[config.mk]
export PLATFORM = ihp-sg13g2
export DESIGN_NAME = demux12
export DESIGN_NICKNAME = d
export VERILOG_FILES = /design/src/rtl/demux12.sv
export SDC_FILE = /design/constraint.sdc
export NUM_CORES = 1
export LEC_CHECK = 0
export BUFFER_PORTS_ARGS = -buffer_cell sg13g2_buf_1
export CAP_MARGIN = 20
export CORE_MARGIN = 35
export CORE_UTILIZATION = 38
export DETAILED_ROUTE_END_ITERATION = 10
export SETUP_SLACK_MARGIN = 0.4
export SYNTH_ARGS = -nofsm -noshare
export SYNTH_HDL_FRONTEND = slang
export SYNTH_SLANG_ARGS = --single-unit
[constraint.sdc]
create_clock -name clk -period 1.25 [get_ports clk]
set_clock_uncertainty 0.05 [all_clocks]
set_input_delay 0.125 -clock clk [delete_from_list [all_inputs] [get_ports clk]]
set_output_delay 0.125 -clock clk [all_outputs]
set_load 0.02 [all_outputs]
[src/rtl/demux12.sv]
// demux12: routes whole packets from stream A to one of two registered
// outputs, chosen by S on the first beat, with per-output packet counters.
module demux12 #(
   parameter int WIDTH = 8
) (
   input  logic             clk,
   input  logic             rst_n,
   input  logic [WIDTH-1:0] A,
   input  logic             A_valid,
   input  logic             A_last,
   output logic             A_ready,
   input  logic             S,
   output logic [WIDTH-1:0] Y0,
   output logic             Y0_valid,
   output logic             Y0_last,
   input  logic             Y0_ready,
   output logic [WIDTH-1:0] Y1,
   output logic             Y1_valid,
   output logic             Y1_last,
   input  logic             Y1_ready,
   output logic [7:0]       P0,
   output logic [7:0]       P1
);

   typedef enum logic [1:0] {
      IDLE   = 2'd0,
      ROUTE0 = 2'd1,
      ROUTE1 = 2'd2
   } state_t;

   state_t           state_q, state_d;
   logic             tgt;
   logic             accept;

   logic [WIDTH-1:0] y0_q, y0_d, y1_q, y1_d;
   logic             y0_valid_q, y0_valid_d;
   logic             y1_valid_q, y1_valid_d;
   logic             y0_last_q, y0_last_d;
   logic             y1_last_q, y1_last_d;
   logic [7:0]       p0_q, p0_d, p1_q, p1_d;
   logic             load0, load1;

   // FSM state register
   always_ff @(posedge clk or negedge rst_n) begin
      if (!rst_n) begin
         state_q <= IDLE;
      end else begin
         state_q <= state_d;
      end
   end

   // FSM next state: lock onto the destination until the last beat
   always_comb begin
      state_d = state_q;
      if (accept) begin
         if (A_last) begin
            state_d = IDLE;
         end else begin
            state_d = tgt ? ROUTE1 : ROUTE0;
         end
      end
   end

   // FSM outputs: target select and upstream ready
   always_comb begin
      tgt = S;
      unique case (state_q)
         IDLE:    tgt = S;
         ROUTE0:  tgt = 1'b0;
         ROUTE1:  tgt = 1'b1;
         default: tgt = S;
      endcase
      A_ready = 1'b0;
      if (rst_n) begin
         A_ready = tgt ? (~y1_valid_q | Y1_ready)
                       : (~y0_valid_q | Y0_ready);
      end
      accept = A_valid & A_ready;
      load0  = accept & ~tgt;
      load1  = accept &  tgt;
   end

   // Output slots: load on accept, else drain on downstream ready
   always_comb begin
      y0_d       = y0_q;
      y0_last_d  = y0_last_q;
      y0_valid_d = y0_valid_q;
      y1_d       = y1_q;
      y1_last_d  = y1_last_q;
      y1_valid_d = y1_valid_q;
      p0_d       = p0_q;
      p1_d       = p1_q;
      if (load0) begin
         y0_d       = A;
         y0_last_d  = A_last;
         y0_valid_d = 1'b1;
         if (A_last) p0_d = p0_q + 8'd1;
      end else if (y0_valid_q && Y0_ready) begin
         y0_valid_d = 1'b0;
      end
      if (load1) begin
         y1_d       = A;
         y1_last_d  = A_last;
         y1_valid_d = 1'b1;
         if (A_last) p1_d = p1_q + 8'd1;
      end else if (y1_valid_q && Y1_ready) begin
         y1_valid_d = 1'b0;
      end
   end

   // Output and counter registers
   always_ff @(posedge clk or negedge rst_n) begin
      if (!rst_n) begin
         y0_q       <= '0;
         y0_last_q  <= 1'b0;
         y0_valid_q <= 1'b0;
         y1_q       <= '0;
         y1_last_q  <= 1'b0;
         y1_valid_q <= 1'b0;
         p0_q       <= 8'd0;
         p1_q       <= 8'd0;
      end else begin
         y0_q       <= y0_d;
         y0_last_q  <= y0_last_d;
         y0_valid_q <= y0_valid_d;
         y1_q       <= y1_d;
         y1_last_q  <= y1_last_d;
         y1_valid_q <= y1_valid_d;
         p0_q       <= p0_d;
         p1_q       <= p1_d;
      end
   end

   assign Y0       = y0_q;
   assign Y0_last  = y0_last_q;
   assign Y0_valid = y0_valid_q;
   assign Y1       = y1_q;
   assign Y1_last  = y1_last_q;
   assign Y1_valid = y1_valid_q;
   assign P0       = p0_q;
   assign P1       = p1_q;

endmodule

==> reports/summary.log, run 1 <==
INFO  status         outcome=finished, final reports clean
INFO  final_layout   finalCoreUtilization=52.7%
INFO  worst_setup_path crit_path_cell_trace=or2_1 -> a21o_2 -> buf_8 -> buf_2 -> a21oi_2 -> buf_8
INFO  cts            cts.hold.buffers_added=0
INFO  placement      pre_cts_slack=0.0977ns
INFO  synth          netlist_instances=135
INFO  floorplan      row_count=22
INFO  sta            grt_setup_unrepaired=yes
INFO  worst_setup_path timing.critical_path.slowest_cell_delay=0.20ns
INFO  final_layout   finish.instance_area=3910µm²
INFO  floorplan      die_span_in_x=160µm
INFO  sta            final-max-slew-violation-count=0
INFO  floorplan      tapCellCount=0
INFO  floorplan      initial_utilization=41.1%
INFO  floorplan      area_of_the_core=7420µm²
INFO  sta            setup-violations-final=0
INFO  global_routing antenna_found_initial=0
INFO  worst_setup_path cpMostUsedCell=sg13g2_buf_8
INFO  global_routing wire_length_of_the_first_global_routing_pass=10.6mm
INFO  cts            clock-root-buffer=sg13g2_buf_4
INFO  hold_path      hold-path-cell-count=2
INFO  cts            tritoncts_num_sinks=38
INFO  worst_setup_path reg2reg_to=P0[6]
INFO  sta            min_period=1.21ns
INFO  pwr            highest_ir_drop_seen_on_vdd=5940µV
INFO  synth          distinct_cell_type_count_of_the_synthesized_netlist=28
INFO  cts            clock_slew_at_reported_path_ffs=0.04ns
INFO  worst_setup_path worstRegToRegCells=6
INFO  final_layout   drive_gt1_share=22.8%
INFO  sta            max_fanout_violation_count=0
INFO  cts            clk_latency=0.22ns
INFO  placement      gpl.final_weighted_congestion=0.555
INFO  detailed_routing dr.first_iter.drc_count=48
INFO  synth          seq_area_frac_synth=61.0%
INFO  worst_setup_path critical_path.startpoint_type=register
INFO  worst_setup_path timing.critical_path.arrival=1.03ns
INFO  final_layout   area_growth_syn_to_layout=28.2%
INFO  detailed_routing via_count=1299
INFO  pwr            power-per-cell-area=1130nW/µm²
INFO  synth          mappedNetlistArea=3050µm²
INFO  final_layout   finalNetCount=229
INFO  synth          synthesis.nets=150
INFO  global_routing grt_max_degree=9
INFO  floorplan      io-pin-count=52
INFO  worst_setup_path regToRegStartpoint=state_q[1]
INFO  global_routing grt_pass1_vias=1465
INFO  sta            finalHoldViolCount=0
INFO  sta            max_slew_margin=85.9%
INFO  placement      dp_hpwl=5.56mm
INFO  floorplan      die_height=160µm
INFO  sta            max_freq=0.827GHz
INFO  hold_path      hold_path_startpoint=A[2]
INFO  detailed_routing route.antenna.remaining_nets=0
INFO  floorplan      fp.dieArea=25500µm²
INFO  worst_setup_path worstSetupPathType=reg -> out
INFO  cts            ctsHtreeMaxLevel=3
INFO  synth          yosys_register_bits=38
INFO  sta            tightest_slew=0.353ns
INFO  pwr            cellLeakagePower=244nW
INFO  final_layout   num-fill-cells=413
INFO  cts            tritoncts_clock_tree=built
INFO  detailed_routing route.detailed.wl_per_inst=31.9µm
INFO  worst_setup_path count_of_buffering_cells_on_the_critical_path_with_inverters_included=3
INFO  synth          syn_area_per_cell=22.6µm²
INFO  hold_path      hp-class=in -> reg
INFO  pwr            power.total=4.41mW
INFO  global_routing gr-total-overflow=0
INFO  placement      placedInstanceArea=3470µm²
INFO  worst_setup_path crit_required=1.08ns
INFO  run            drv.max_cap_violation_count=0
INFO  detailed_routing finalWirelength=6.99mm
INFO  worst_setup_path setup.worst_path.end_class=output port
INFO  detailed_routing vias_per_cell=5.93
INFO  global_routing grt_usage=3.79%
INFO  sta            final_min_period_over_clock_period=96.8%
INFO  worst_setup_path slowest_stage_cell_on_the_critical_path=sg13g2_dfrbpq_2
INFO  cts            numCtsBuffers=9
INFO  detailed_routing drtPass1Iterations=3
INFO  sta            finalWorstSetupSlack=0.0405ns
INFO  synth          yosys_warnings=1
INFO  detailed_routing remaining_drc_errors=0
INFO  worst_setup_path reg2reg_setup_slack=0.12ns
INFO  final_layout   insertedDiodeCount=0
INFO  placement      buffer_ports.inserted=51
INFO  worst_setup_path worst_path_dominant_cell_family=buffers and inverters
INFO  worst_setup_path path_max_fanout=4
INFO  hold_path      min_to=Y0[2]
INFO  cts            max-clock-path-buffers=2
==> layout make-up <==
cell class	instances	area [µm²]	area share (%)
clock buffer	14	167	4.27
clock inverter	2	10.9	0.278
inverter	7	38.1	0.974
multi-input combinational	85	1170	29.8
sequential	38	1870	47.8
timing repair buffer	73	662	16.9
==> power by group <==
part           switching [mW]  internal [mW]
sequential              0.199           2.30
clock                   0.281          0.313
combinational           0.747          0.568
total                    1.23           3.18
==> worst max-delay path by stage <==
stage               slack (ns)       to       start  depth (start not counted)
floorplan                 0.28    Y0[0]  state_q[1]                          5
global placement          0.17    Y1[5]       rst_n                          4
detailed placement         0.1    Y1[3]       rst_n                          4
CTS                       0.03  A_ready  state_q[1]                          6
global route             -0.03  A_ready  state_q[1]                          6
finish                    0.04  A_ready  state_q[1]                          6
==> registers in the layout (all words and copies together) (netlist names) <==
signal and flops:
Y0_last 1, Y0_valid 1, state_q 2, P1 8
Y1 8, Y1_last 1, P0 8, Y1_valid 1
Y0 8
==> routing by layer <==
metal | wire (µm) | GRT usage [%] | share of wire (%) | vias to the layer above
Metal2 | 3410 | 8.22 | 49 | 625
Metal4 | 34 | 0 | 0.49 | 0
Metal5 | 0 | 0 | 0 | -
Metal3 | 3540 | 7.05 | 51 | 10
Metal1 | - | - | - | 664
==> synthesized netlist by cell type (all sizes together) <==
cell    number  area share, %
xnor2        9            4.3
nand4        6            2.1
buf          5            3.0
a21o         3            1.2
xor2         7            3.3
and2         3           0.95
nor4         4            1.8
or2          1           0.30
nand3b       1           0.42
nand2        7            1.7
nor2b        1           0.30
nand2b       2           0.77
inv          7            1.2
nor2         3           0.71
and3         1           0.42
nand3        4            1.2
a22oi        1           0.36
nor3         7            2.3
a21oi        3            1.1
dfrbpq      38             61
mux2        17             10
o21ai        5            1.5
==> placed cells by master, fill, tap and decap left out, drive strengths merged, types with 2 or more instances in the layout <==
master,instances
nand2,7
xor2,7
nand4,6
a21oi,3
mux2,17
inv,9
buf,87
and2,3
o21ai,5
a21o,3
nand2b,2
dfrbpq,38
xnor2,9
nor3,7
nand3,4
nor4,4
nor2,3
==> logic make-up (layout without fill, tap and decap cells) <==
kind of cell | after synthesis | count (layout) | share of synthesized area (%)
flops | 38 | 38 | 61.0
simple gates | 40 | 40 | 13.0
buf+inv | 12 | 96 | 4.22
xor+xnor | 16 | 16 | 7.61
mux | 17 | 17 | 10.1
compound gates | 12 | 12 | 4.16
==> repair_timing <==
action                     in CTS  in global routing
setup endpoints to repair      45                 47
setup buffers                   8                  2
cloned                          0                  0
pin swaps                      13                  9
resized for setup              27                  2
==> metrics by stage <==
step                setup TNS [ns]  cells  hold WS (ns)
finish                           0    219        0.0556
global route               -0.0269    219        0.0387
CTS                              0    217        0.0428
detailed placement               0    193         0.220
global placement                 0    193         0.220
floorplan                        0    135         0.172
Note: power is estimated with default switching activity, not from simulation.
==> run 2, diff against run 1 <==
--- a/config.mk
+++ b/config.mk
@@ -8,8 +8,10 @@
 export BUFFER_PORTS_ARGS = -buffer_cell sg13g2_buf_1
 export CAP_MARGIN = 20
 export CORE_MARGIN = 35
-export CORE_UTILIZATION = 38
+export CORE_UTILIZATION = 52
+export CTS_CLUSTER_SIZE = 4
 export DETAILED_ROUTE_END_ITERATION = 10
+export PLACE_DENSITY = 0.81
 export SETUP_SLACK_MARGIN = 0.4
 export SYNTH_ARGS = -nofsm -noshare
 export SYNTH_HDL_FRONTEND = slang
==> run 2 against run 1 <==
  * Sequential power hardly changed
  * Via count is 8.1% higher
  * Cell area is 4.1% higher
  * Sequential cell count stayed put
  * Non-clock buffer count is 14 higher
  * Global-route usage is 0.84 points higher
  * Clock-buffer cell count stayed put
  * First-iteration DRC count is 73% higher
==> reports/summary.log, run 2 (synthesis gave the netlist of run 1 again) <==
INFO  cts            cts.hold.buffers_added=0
INFO  floorplan      area_of_the_core=5480µm²
INFO  final_layout   area_growth_syn_to_layout=33.4%
INFO  worst_setup_path worstSetupPathType=reg -> reg
INFO  pwr            power-per-cell-area=1110nW/µm²
INFO  detailed_routing route.metal3.wl=3.33mm
INFO  detailed_routing dr.first_iter.drc_count=83
INFO  global_routing gr-total-overflow=0
INFO  cts            tritoncts_num_sinks=38
INFO  detailed_routing route.detailed.wl_per_inst=31.5µm
INFO  worst_setup_path cpMostUsedCell=sg13g2_buf_8
INFO  detailed_routing finalWirelength=7.35mm
INFO  sta            final_min_period_over_clock_period=95.2%
INFO  floorplan      row_count=19
INFO  floorplan      tapCellCount=0
INFO  final_layout   area_of_the_multi_input_gates=1160µm²
INFO  worst_setup_path timing.critical_path.arrival=1.24ns
INFO  placement      placed_cells=194
INFO  worst_setup_path reg2reg_setup_slack=0.06ns
INFO  final_layout   finish.instance_area=4070µm²
INFO  cts            clk_latency=0.23ns
INFO  floorplan      die_height=147µm
INFO  status         outcome=finished, final reports clean
INFO  final_layout   finalNetCount=243
INFO  sta            setup-tns-final=0ns
INFO  sta            tightest_slew=0.368ns
INFO  detailed_routing wirelength_metal2=3.70mm
INFO  cts            ctsHtreeMaxLevel=3
INFO  sta            max_slew_margin=85.3%
INFO  worst_setup_path crit_path_cell_trace=or2_1 -> a21o_2 -> buf_8 -> buf_1 -> buf_8 -> nor4_2 -> xor2_1
INFO  placement      dp_hpwl=5.38mm
INFO  cts            tritoncts_clock_tree=built
INFO  final_layout   finalCoreUtilization=74.3%
INFO  global_routing grt_pass1_vias=1458
INFO  run            drv.max_cap_violation_count=0
INFO  final_layout   num-fill-cells=231
INFO  sta            setup-violations-final=0
INFO  sta            fin_worst_hold_slack=0.0500ns
INFO  global_routing grt_max_degree=9
INFO  sta            grt_setup_unrepaired=yes
INFO  sta            max_fanout_violation_count=0
INFO  hold_path      hp-class=in -> reg
INFO  worst_setup_path critical_path.startpoint_type=register
INFO  worst_setup_path setup.worst_path.end_class=register
INFO  detailed_routing vias_per_cell=6.03
INFO  pwr            power.total=4.50mW
INFO  detailed_routing route.antenna.remaining_nets=0
INFO  floorplan      die_span_in_x=147µm
INFO  worst_setup_path path_max_fanout=4
INFO  sta            finalHoldViolCount=0
INFO  placement      gpl.final_weighted_congestion=0.560
INFO  final_layout   area.sequential=1870µm²
INFO  global_routing antenna_found_initial=0
INFO  sta            max_freq=0.840GHz
INFO  sta            finalWorstSetupSlack=0.0597ns
INFO  pwr            highest_ir_drop_seen_on_vdd=5560µV
INFO  final_layout   insertedDiodeCount=0
INFO  worst_setup_path crit_required=1.30ns
INFO  floorplan      initial_utilization=55.7%
INFO  detailed_routing drtPass1Iterations=4
INFO  final_layout   drive_gt1_share=22.3%
INFO  floorplan      io-pin-count=52
INFO  final_layout   layoutNonFillerInstCount=233
INFO  sta            min_period=1.19ns
INFO  cts            clock_slew_at_reported_path_ffs=0.05ns
INFO  cts            numCtsBuffers=9
INFO  cts            max-clock-path-buffers=2
INFO  detailed_routing via_count=1404
INFO  worst_setup_path slowest_stage_cell_on_the_critical_path=sg13g2_dfrbpq_2
INFO  placement      placedInstanceArea=3500µm²
INFO  final_layout   layout_commonest_cell=sg13g2_buf_1
INFO  detailed_routing metal4RoutedLength=293µm
INFO  cts            clock-root-buffer=sg13g2_buf_4
INFO  placement      buffer_ports.inserted=51
INFO  pwr            cellLeakagePower=118nW
INFO  sta            final-max-slew-violation-count=0
INFO  global_routing grt_usage=4.63%
INFO  worst_setup_path timing.critical_path.slowest_cell_delay=0.19ns
INFO  detailed_routing remaining_drc_errors=0
INFO  floorplan      fp.dieArea=21500µm²
INFO  placement      pre_cts_slack=0.0442ns
INFO  global_routing wire_length_of_the_first_global_routing_pass=10.7mm
INFO  final_layout   most-common-layout-cells=sg13g2_buf_1 (75), sg13g2_dfrbpq_1 (34), sg13g2_mux2_1 (17)
-- run 2: cell count changes in the layout (fill, tap and decap cells not counted) --
cell,previous run,this run
sg13g2_buf_8,7,10
sg13g2_buf_4,10,12
sg13g2_and2_2,2,1
sg13g2_and2_1,1,2
sg13g2_buf_2,6,4
sg13g2_buf_1,64,75
-- run 2: power by group --
part           internal (mW)  switching, mW
sequential              2.30          0.198
combinational          0.640          0.758
clock                  0.314          0.293
total                   3.25           1.25
-- run 2: per-layer routing --
metal	share of wire (%)	vias to the layer above	global-route usage [%]
Metal1	-	694	-
Metal2	50	650	11.3
Metal3	45	58	7.59
Metal4	4.0	2	0
Metal5	0.30	-	0
-- run 2: final timing paths --
path | start | to | cells after the start
max | state_q[1] | P0[6] | 7
min | A[7] | Y0[7] | 2
max reg2reg | state_q[1] | P0[6] | 7
min reg2reg | P1[3] | P1[3] | 1
max in group asynchronous | rst_n | Y1[1] | 4
min in group asynchronous | rst_n | state_q[0] | 2
-- run 2: final cells by class --
| class | count | area share, % |
|---|---|---|
| clock inverters | 2 | 0.267 |
| flip-flops and latches | 38 | 45.9 |
| multi-input cells | 85 | 28.6 |
| clock buffers | 14 | 4.10 |
| inverters | 7 | 0.935 |
| repair buffers | 87 | 20.2 |
-- run 2: worst max-delay path, delay by kind of cell, from the launching register on --
kind,cells,cell delay [ns]
AND/OR/NAND/NOR,2,0.29
AO/OA/AOI/OAI,1,0.15
flip-flops,1,0.19
XOR/XNOR,1,0.14
buffers and inverters,3,0.24
-- run 2: timing repair --
| item | CTS | global route |
|---|---|---|
| setup buffers | 14 | 9 |
| resized for setup | 24 | 5 |
| pin swaps | 18 | 21 |
| setup endpoints to repair | 38 | 47 |
==> run 3, diff against run 2 <==
--- a/config.mk
+++ b/config.mk
@@ -11,6 +11,7 @@
 export CORE_UTILIZATION = 52
 export CTS_CLUSTER_SIZE = 4
 export DETAILED_ROUTE_END_ITERATION = 10
+export GPL_TIMING_DRIVEN = 0
 export PLACE_DENSITY = 0.81
 export SETUP_SLACK_MARGIN = 0.4
 export SYNTH_ARGS = -nofsm -noshare
==> run 3 against run 2 <==
  * The flow now finishes with violations (setup timing)
  * Via count down 2.5%
  * Sequential share of layout area down 2.3 points
  * Die area unchanged
  * Global-route usage down 0.15 points
  * Worst hold slack better by 0.0046 ns
  * Fmax down 7.8%
  * Critical endpoint is now Y1[2]
  * Largest power group unchanged
==> reports/summary.log, run 3 (synthesis gave the netlist of run 1 again) <==
INFO  run            drv.max_cap_violation_count=0
INFO  cts            clk_latency=0.23ns
INFO  worst_setup_path worstSetupPathType=reg -> reg
INFO  worst_setup_path worstRegToRegCells=10
INFO  detailed_routing drtPass1Iterations=4
INFO  detailed_routing remaining_drc_errors=0
INFO  status         outcome=finished, violations left
INFO  status         failing_checks=setup timing
INFO  final_layout   insertedDiodeCount=0
INFO  detailed_routing vias_per_cell=5.88
INFO  pwr            power-per-cell-area=1090nW/µm²
INFO  floorplan      row_count=19
INFO  worst_setup_path crit_required=1.30ns
INFO  pwr            cellLeakagePower=115nW
INFO  sta            finalHoldViolCount=0
INFO  global_routing antenna_found_initial=0
INFO  final_layout   num-fill-cells=203
INFO  final_layout   finish.instance_area=4290µm²
INFO  final_layout   area.sequential=1870µm²
INFO  global_routing grt_usage=4.48%
INFO  worst_setup_path path_max_fanout=8
INFO  sta            tightest_slew=0.320ns
INFO  detailed_routing route.detailed.wl_per_inst=31.6µm
INFO  global_routing grt_max_degree=9
INFO  detailed_routing route.antenna.remaining_nets=0
INFO  global_routing wire_length_of_the_first_global_routing_pass=10.4mm
INFO  final_layout   layout_commonest_cell=sg13g2_buf_1
INFO  final_layout   area_of_the_multi_input_gates=1170µm²
INFO  global_routing grt_pass1_vias=1430
INFO  final_layout   area_growth_syn_to_layout=40.5%
INFO  floorplan      initial_utilization=55.7%
INFO  sta            setup-violations-final=10
INFO  hold_path      hp-class=in -> reg
INFO  final_layout   finalCoreUtilization=78.3%
INFO  sta            finalWorstSetupSlack=-0.0406ns
INFO  sta            grt_setup_unrepaired=yes
INFO  final_layout   most-common-layout-cells=sg13g2_buf_1 (70), sg13g2_dfrbpq_1 (33), sg13g2_mux2_1 (17)
INFO  worst_setup_path setup.worst_path.end_class=register
INFO  floorplan      die_span_in_x=147µm
INFO  cts            clock-root-buffer=sg13g2_buf_4
INFO  final_layout   drive_gt1_share=24.9%
INFO  sta            min_period=1.29ns
INFO  detailed_routing finalWirelength=7.36mm
INFO  sta            final-max-slew-violation-count=0
INFO  worst_setup_path timing.critical_path.arrival=1.34ns
INFO  detailed_routing dr.first_iter.drc_count=57
INFO  sta            max_slew_margin=87.2%
INFO  sta            fin_worst_hold_slack=0.0547ns
INFO  sta            max_freq=0.775GHz
INFO  floorplan      tapCellCount=0
INFO  cts            ctsHtreeMaxLevel=3
INFO  floorplan      io-pin-count=52
INFO  cts            tritoncts_clock_tree=built
INFO  floorplan      die_height=147µm
INFO  placement      placedInstanceArea=3560µm²
INFO  cts            max-clock-path-buffers=2
INFO  cts            numCtsBuffers=9
INFO  cts            clock_slew_at_reported_path_ffs=0.05ns
INFO  detailed_routing via_count=1369
INFO  floorplan      fp.dieArea=21500µm²
INFO  pwr            highest_ir_drop_seen_on_vdd=8630µV
INFO  worst_setup_path critical_path.startpoint_type=register
INFO  pwr            power.total=4.69mW
INFO  sta            final_min_period_over_clock_period=103%
INFO  placement      pre_cts_slack=-0.304ns
INFO  final_layout   finalNetCount=244
INFO  sta            max_fanout_violation_count=0
INFO  placement      gpl.final_weighted_congestion=0.561
INFO  floorplan      area_of_the_core=5480µm²
INFO  global_routing gr-total-overflow=0
INFO  cts            tritoncts_num_sinks=38
INFO  placement      buffer_ports.inserted=51
INFO  placement      dp_hpwl=5.56mm
INFO  hold_path      hold-path-cell-count=2
[run 3: metal layers]
metal	track usage (%)	vias up	routed length [µm]	part of all wire [%]
Metal2	10.4	648	3770	51
Metal3	7.75	25	3490	47
Metal1	-	696	-	-
Metal4	0	0	105	1.4
Metal5	0	-	0	0
[run 3: stage by stage]
step	TNS (ns)	cells
after CTS	0	228
after global routing	-0.575	233
final	-0.265	233
after global placement	-23.46	186
after detailed placement	-6.71	196
after floorplan	0	135
[run 3: layout make-up]
class,count,share of cell area [%]
Multi-Input combinational cell,85,27.3
Clock buffer,13,3.72
Clock inverter,2,0.254
Buffer,5,3.26
Inverter,7,0.888
Sequential cell,38,43.6
Timing Repair Buffer,83,21.0
[run 3: final timing paths]
kind                                  from         end  slack [ns]
worst max-delay path            state_q[1]       Y1[2]       -0.04
worst min-delay path                  A[1]       Y0[1]        0.05
worst max register to register  state_q[1]       Y1[2]       -0.04
worst min register to register       P0[7]       P0[7]        0.24
max in group asynchronous            rst_n       Y0[3]        0.57
min in group asynchronous            rst_n  state_q[0]        0.09
[run 3: what timing repair did]
item / CTS / global route
endpoints found under the hold margin: 0 / 0
cloned: 0 / 0
setup buffers: 17 / 5
resized for setup: 44 / 6
hold buffers: 0 / 0
pin swaps: 25 / 17
endpoints found under the setup margin: 39 / 39
[run 3: critical path: stages (launching register included)]
cell	delay, ns
sg13g2_dfrbpq_2	0.20
sg13g2_or2_1	0.12
sg13g2_a21o_1	0.13
sg13g2_buf_8	0.08
sg13g2_buf_1	0.08
sg13g2_buf_8	0.08
sg13g2_buf_2	0.08
sg13g2_nand2_2	0.04
sg13g2_buf_8	0.08
sg13g2_buf_16	0.07
sg13g2_mux2_1	0.16
[run 3: power breakdown]
group | internal, mW | switching, mW | total [mW]
Clock | 0.305 | 0.298 | 0.603
Sequential | 2.30 | 0.200 | 2.50
Combinational | 0.801 | 0.790 | 1.59
Total | 3.41 | 1.29 | 4.69
